### config.mk
export PLATFORM = ihp-sg13g2
export DESIGN_NAME = dvp_frame_streamer_flat
export DESIGN_NICKNAME = d
export VERILOG_FILES = /design/src/rtl/dvp_frame_streamer_if.sv /design/src/rtl/dvp_frame_streamer.sv /design/src/flat_wrapper.sv
export SDC_FILE = /design/constraint.sdc
export NUM_CORES = 1
export LEC_CHECK = 0
export BUFFER_PORTS_ARGS = -buffer_cell sg13g2_buf_2
export CAP_MARGIN = 10
export CORE_MARGIN = 20
export CORE_UTILIZATION = 45
export DETAILED_ROUTE_END_ITERATION = 7
export PLACE_DENSITY_LB_ADDON = 0.2
export SETUP_SLACK_MARGIN = 0.5
export SLEW_MARGIN = 40
export SYNTH_ARGS = -nofsm -noshare
export SYNTH_HDL_FRONTEND = slang
export SYNTH_SLANG_ARGS = --single-unit
### constraint.sdc
create_clock -name clk -period 1.94 [get_ports clk]
set_input_delay 0.097 -clock clk [delete_from_list [all_inputs] [get_ports clk]]
set_output_delay 0.097 -clock clk [all_outputs]
set_load 0.02 [all_outputs]
### src/rtl/dvp_frame_streamer_if.sv
// Pixel handshake and DVP video bus shared by the frame streamer and its environment.
// master: upstream buffer / video sink side; slave: the streamer itself.
interface dvp_frame_streamer_if;
  logic [15:0] s_pixel;
  logic        s_valid;
  logic        s_ready;
  logic        vsync;
  logic        href;
  logic [15:0] pixel_out;

  modport master (
    output s_pixel, s_valid,
    input  s_ready, vsync, href, pixel_out
  );

  modport slave (
    input  s_pixel, s_valid,
    output s_ready, vsync, href, pixel_out
  );
endinterface

### src/rtl/dvp_frame_streamer.sv
// DVP-style video source: pulls RGB565 pixels over valid/ready and emits a
// vsync/href/pixel stream with fixed sync, blanking and line timing.
// Optional macro DVP_STALL_EN: a missing pixel stalls the line instead of zero-filling.
module dvp_frame_streamer #(
  parameter int unsigned IMG_WIDTH     = 640,
  parameter int unsigned IMG_HEIGHT    = 480,
  parameter int unsigned VSYNC_CYCLES  = 10,
  parameter int unsigned HBLANK_CYCLES = 5,
  parameter int unsigned VBLANK_CYCLES = 10
) (
  input  logic                clk,
  input  logic                rst_n,
  input  logic                start,
  input  logic                continuous,
  dvp_frame_streamer_if.slave bus,
  output logic                busy,
  output logic                frame_done,
  output logic                underflow
);

  localparam int unsigned PIX_W   = 16;
  localparam int unsigned COL_W   = (IMG_WIDTH  > 1) ? $clog2(IMG_WIDTH)  : 1;
  localparam int unsigned ROW_W   = (IMG_HEIGHT > 1) ? $clog2(IMG_HEIGHT) : 1;
  localparam int unsigned BLK_A   = (VSYNC_CYCLES > HBLANK_CYCLES) ? VSYNC_CYCLES : HBLANK_CYCLES;
  localparam int unsigned BLK_MAX = (BLK_A > VBLANK_CYCLES) ? BLK_A : VBLANK_CYCLES;
  localparam int unsigned CNT_W   = (BLK_MAX > 1) ? $clog2(BLK_MAX) : 1;

  typedef enum logic [2:0] {
    IDLE,
    VSYNC,
    ACTIVE,
    HBLANK,
    VBLANK
  } state_t;

  state_t             state_q, state_d;
  logic [COL_W-1:0]   col_q, col_d;
  logic [ROW_W-1:0]   row_q, row_d;
  logic [CNT_W-1:0]   cnt_q, cnt_d;
  logic               vsync_q, vsync_d;
  logic               href_q, href_d;
  logic [PIX_W-1:0]   pixel_q, pixel_d;
  logic               busy_q, busy_d;
  logic               frame_done_q, frame_done_d;
  logic               underflow_q, underflow_d;
  logic               slot_adv;

  // Upstream may hand over a pixel in every ACTIVE slot.
  assign bus.s_ready   = (state_q == ACTIVE);
  assign bus.vsync     = vsync_q;
  assign bus.href      = href_q;
  assign bus.pixel_out = pixel_q;
  assign busy          = busy_q;
  assign frame_done    = frame_done_q;
  assign underflow     = underflow_q;

  // State, counters and registered outputs.
  always_ff @(posedge clk) begin
    if (!rst_n) begin
      state_q      <= IDLE;
      col_q        <= '0;
      row_q        <= '0;
      cnt_q        <= '0;
      vsync_q      <= 1'b1;
      href_q       <= 1'b0;
      pixel_q      <= '0;
      busy_q       <= 1'b0;
      frame_done_q <= 1'b0;
      underflow_q  <= 1'b0;
    end else begin
      state_q      <= state_d;
      col_q        <= col_d;
      row_q        <= row_d;
      cnt_q        <= cnt_d;
      vsync_q      <= vsync_d;
      href_q       <= href_d;
      pixel_q      <= pixel_d;
      busy_q       <= busy_d;
      frame_done_q <= frame_done_d;
      underflow_q  <= underflow_d;
    end
  end

  // Frame sequencing; sync/busy/done are decoded from the next state so they
  // line up with the state they describe.
  always_comb begin
    state_d     = state_q;
    col_d       = col_q;
    row_d       = row_q;
    cnt_d       = cnt_q;
    underflow_d = underflow_q;
    href_d      = 1'b0;
    pixel_d     = '0;
    slot_adv    = 1'b1;

    case (state_q)
      IDLE: begin
        if (start) begin
          state_d     = VSYNC;
          cnt_d       = '0;
          underflow_d = 1'b0;
        end
      end

      VSYNC: begin
        if (cnt_q == CNT_W'(VSYNC_CYCLES - 1)) begin
          state_d = ACTIVE;
          cnt_d   = '0;
          row_d   = '0;
          col_d   = '0;
        end else begin
          cnt_d = cnt_q + CNT_W'(1);
        end
      end

      ACTIVE: begin
        if (bus.s_valid) begin
          href_d  = 1'b1;
          pixel_d = bus.s_pixel;
        end else begin
`ifdef DVP_STALL_EN
          slot_adv = 1'b0;
`else
          href_d      = 1'b1;
          underflow_d = 1'b1;
`endif
        end
        if (slot_adv) begin
          if (col_q == COL_W'(IMG_WIDTH - 1)) begin
            state_d = HBLANK;
            cnt_d   = '0;
          end else begin
            col_d = col_q + COL_W'(1);
          end
        end
      end

      HBLANK: begin
        if (cnt_q == CNT_W'(HBLANK_CYCLES - 1)) begin
          cnt_d = '0;
          if (row_q == ROW_W'(IMG_HEIGHT - 1)) begin
            state_d = VBLANK;
          end else begin
            state_d = ACTIVE;
            row_d   = row_q + ROW_W'(1);
            col_d   = '0;
          end
        end else begin
          cnt_d = cnt_q + CNT_W'(1);
        end
      end

      VBLANK: begin
        if (cnt_q == CNT_W'(VBLANK_CYCLES - 1)) begin
          cnt_d = '0;
          if (continuous) begin
            state_d     = VSYNC;
            underflow_d = 1'b0;
          end else begin
            state_d = IDLE;
          end
        end else begin
          cnt_d = cnt_q + CNT_W'(1);
        end
      end

      default: begin
        state_d = IDLE;
        cnt_d   = '0;
        col_d   = '0;
        row_d   = '0;
      end
    endcase

    vsync_d      = (state_d != VSYNC);
    busy_d       = (state_d != IDLE);
    frame_done_d = (state_d == VBLANK) && (cnt_d == CNT_W'(VBLANK_CYCLES - 1));
  end

endmodule
### src/flat_wrapper.sv
// flat-port wrapper written by rule: the top's interface ports become plain ports
module dvp_frame_streamer_flat 
#(
  parameter int unsigned IMG_WIDTH     = 640,
  parameter int unsigned IMG_HEIGHT    = 480,
  parameter int unsigned VSYNC_CYCLES  = 10,
  parameter int unsigned HBLANK_CYCLES = 5,
  parameter int unsigned VBLANK_CYCLES = 10
)
  (clk, rst_n, start, continuous, busy, frame_done, underflow, bus_s_pixel, bus_s_valid, bus_s_ready, bus_vsync, bus_href, bus_pixel_out);
  dvp_frame_streamer_if bus_i ();
  input  logic clk;
  input  logic rst_n;
  input  logic start;
  input  logic continuous;
  output logic busy;
  output logic frame_done;
  output logic underflow;
  input wire logic [$bits(bus_i.s_pixel)-1:0] bus_s_pixel;
  input wire logic [$bits(bus_i.s_valid)-1:0] bus_s_valid;
  output wire logic [$bits(bus_i.s_ready)-1:0] bus_s_ready;
  output wire logic [$bits(bus_i.vsync)-1:0] bus_vsync;
  output wire logic [$bits(bus_i.href)-1:0] bus_href;
  output wire logic [$bits(bus_i.pixel_out)-1:0] bus_pixel_out;
  assign bus_i.s_pixel = bus_s_pixel;
  assign bus_i.s_valid = bus_s_valid;
  assign bus_s_ready = bus_i.s_ready;
  assign bus_vsync = bus_i.vsync;
  assign bus_href = bus_i.href;
  assign bus_pixel_out = bus_i.pixel_out;
  dvp_frame_streamer #(.IMG_WIDTH(IMG_WIDTH), .IMG_HEIGHT(IMG_HEIGHT), .VSYNC_CYCLES(VSYNC_CYCLES), .HBLANK_CYCLES(HBLANK_CYCLES), .VBLANK_CYCLES(VBLANK_CYCLES)) u_core (.clk(clk), .rst_n(rst_n), .start(start), .continuous(continuous), .bus(bus_i), .busy(busy), .frame_done(frame_done), .underflow(underflow));
endmodule
==> out/results.txt <==
complex-gate fraction of the synthesized area -> 7.26%
area fraction of the dominant cell type after synthesis -> 56.6%
Tot Pwr -> 1.77 mW
final net count -> 370
global-route wire length before repair -> 10.3 mm
data arrival at the endpoint of the critical path -> 1.46 ns
dominant cell type by area after synthesis -> sg13g2_dfrbpq_1
final core occ -> 60.6%
CTS clock-pin slew for the worst setup and hold paths -> 0.05 ns
TritonCTS buffer count -> 9
Area growth syn-to-layout -> 27.7%
remaining max-slew budget at the tightest pin -> 88.1%
final hold violation count -> 0
Hold WC Path Type -> input pin to flip-flop
total number of yosys warnings -> 1
distinct cell type count after synthesis -> 33
combinational family with the most area after synthesis -> simple AND/OR/NAND/NOR gates
Critical Path Source Type -> flip-flop
classification of the worst setup path -> flip-flop to flip-flop
vias per cell -> 5.06
TritonCTS clock tree -> done
number of buffers inserted by port buffering -> 42
total core area -> 8580 µm²
leakage power of the design -> 233 nW
post-synthesis area per instance -> 17.8 µm²
number of antenna repair diodes -> 0
HPWL after detailed placement -> 5.08 mm
Final setup violation count -> 0
non-filler instance count after layout -> 348
worst slack at placement -> 0.389 ns
effective utilization at floorplan -> 47.4%
post-placement cell count -> 316
post-synthesis sequential area ratio -> 56.6%
boundary pin count -> 43
routed wire length -> 6.95 mm
grt total ovfl -> 0
starting DRC count in detailed routing -> 99
worst hold slack after final layout -> 0.0604 ns
transition time at the pin with the least slew margin -> 0.297 ns
result of the run -> finished, final reports clean
number of well taps -> 0
vias in the first global route -> 1,708
share of synthesized area spent on multiplexers -> 0%
Setup Total Neg Slack -> 0 ns
Synth area leaders -> sg13g2_dfrbpq_1, sg13g2_nor2_1, sg13g2_and2_1
post-synthesis share of cell area spent on xor and xnor gates -> 5.71%
Longest Clk Path Bufs -> 2
P per Cell Area -> 341 nW/µm²
Simple-Gate Fraction of Synth Area -> 26.3%
max-capacitance violation count -> 0
Clock Sinks -> 47
capturing element type of the critical path -> flip-flop
clock latency reported for the late side of the worst-skew pair -> 0.23 ns
vias post-DR -> 1,762
Syn Inst Count -> 229
period utilization -> 69.7%
number of iterations in the first detailed-routing pass -> 4
die outline width -> 135 µm
number of max-fanout violations in the final report -> 0
flops & latches, synth -> 47
Residual DRC -> 0
post-layout worst setup margin -> 0.588 ns
Final Slew Violations -> 0
count of antenna-violating nets left after detailed routing -> 0
WP data required -> 2.05 ns
FP Rows -> 24
highest clock rate -> 0.740 GHz
fin area -> 5200 µm²
unrepaired setup endpoints after global routing -> no
shortest period the worst path allows -> 1.35 ns
share of cells above drive strength 1 -> 18.4%
largest net degree at the start of global routing -> 9
die area -> 18,300 µm²
post-DR wirelength/cell -> 20.0 µm
Final GP Congestion -> 0.469
worst supply voltage drop on vdd -> 0.00233 V
CP max FO -> 7
global-route total usage across every layer -> 5.20%
cell area after synthesis -> 4070 µm²
worst clock skew -> 0.00769 ns
die height -> 135 µm
initial antenna violation count -> 0
CTS HTree Levels -> 3
cell area reported after detailed placement -> 4740 µm²
buffer type at the clock tree root -> sg13g2_buf_4
[cell families after synthesis]
logic type	count (synthesis)
AND/OR/NAND/NOR	117
flip-flops	47
AO/OA/AOI/OAI	29
buffers and inverters	19
XOR/XNOR	16
other	1
[state kept, by name (all words and copies together), names as in the netlist]
register and cells:
u_core.bus.href 1, u_core.state_q 3, u_core.row_q 9, u_core.cnt_q 4, u_core.bus.pixel_out 16, u_core.bus.vsync 1, u_core.frame_done 1, u_core.col_q 10
u_core.busy 1, u_core.underflow 1
[worst paths after layout]
check                           slack, ns  cells past startpoint                             to                           from
worst max register to register       0.59                      7   u_core.col_q[0]$_SDFFE_PN0P_   u_core.row_q[0]$_SDFFE_PN0P_
worst min-delay path                 0.06                      2   u_core.state_q[1]$_SDFF_PN0_                          rst_n
worst max-delay path                 0.59                      7   u_core.col_q[0]$_SDFFE_PN0P_   u_core.row_q[0]$_SDFFE_PN0P_
worst min register to register       0.32                      2  u_core.underflow$_SDFFE_PN0P_  u_core.underflow$_SDFFE_PN0P_
[critical path, stage by stage, from the launching register on]
cell and delay, ns:
sg13g2_dfrbpq_1 0.23, sg13g2_and4_2 0.23, sg13g2_nand4_1 0.17, sg13g2_a21o_2 0.21, sg13g2_buf_1 0.14, sg13g2_nand2_2 0.08
sg13g2_xor2_1 0.12, sg13g2_nor2_1 0.05
[power by group]
part / switching [mW] / total (mW) / internal [mW]
combinational: 0.0398 / 0.0789 / 0.0391
clock: 0.204 / 0.376 / 0.172
sequential: 0.00448 / 1.32 / 1.31
total: 0.248 / 1.77 / 1.52
[cells in the mapped netlist]
master,count
sg13g2_a21o_1,1
sg13g2_a21o_2,1
sg13g2_a21oi_1,10
sg13g2_a221oi_1,3
sg13g2_a22oi_1,4
sg13g2_and2_1,24
sg13g2_and3_1,6
sg13g2_and3_2,1
sg13g2_and4_1,3
sg13g2_buf_1,1
sg13g2_buf_2,5
sg13g2_buf_4,2
sg13g2_buf_8,1
sg13g2_dfrbpq_1,47
sg13g2_inv_1,10
sg13g2_nand2_1,11
sg13g2_nand2_2,3
sg13g2_nand2b_1,4
sg13g2_nand2b_2,1
sg13g2_nand3_1,9
sg13g2_nand3b_1,1
sg13g2_nand4_1,9
sg13g2_nor2_1,31
sg13g2_nor2b_1,4
sg13g2_nor3_1,4
sg13g2_nor4_1,1
sg13g2_o21ai_1,10
sg13g2_or2_1,2
sg13g2_or3_1,2
sg13g2_or4_1,1
sg13g2_tiehi,1
sg13g2_xnor2_1,3
sg13g2_xor2_1,13
[cell usage in the layout, fill, tap and decap left out, drive strengths merged, types with 5 or more instances in the layout]
cell type and n:
nand2 14, and2 24, nand3 9, dlygate4sd3 16
nand4 9, tiehi 47, nor2 31, buf 65
inv 11, xor2 13, o21ai 10, a21oi 10
nand2b 5, and3 7, dfrbpq 47
[timing repair]
item	4_1_cts	5_1_grt
hold endpoints to repair	2	14
resized for setup	0	6
hold buffers	2	14
endpoints found under the setup margin	17	17
cloned	0	0
setup buffers	3	3
pin swaps	2	3
[area by class of cell]
cell class | instances | area [µm²]
Multi-Input combinational cell | 162 | 1610
Fill cell | 472 | 3380
Tie cell | 47 | 341
Inverter | 10 | 54.4
Clock inverter | 1 | 5.44
Timing Repair Buffer | 72 | 749
Sequential cell | 47 | 2300
Clock buffer | 9 | 131
[per-layer routing]
layer	part of all wire, %	routed length, µm	global-route usage, %
Metal2	60	4200	14.3
Metal4	2.3	163	0
Metal3	37	2580	7.37
Metal5	0.10	7	0
Note: power is estimated with default switching activity, not from simulation.
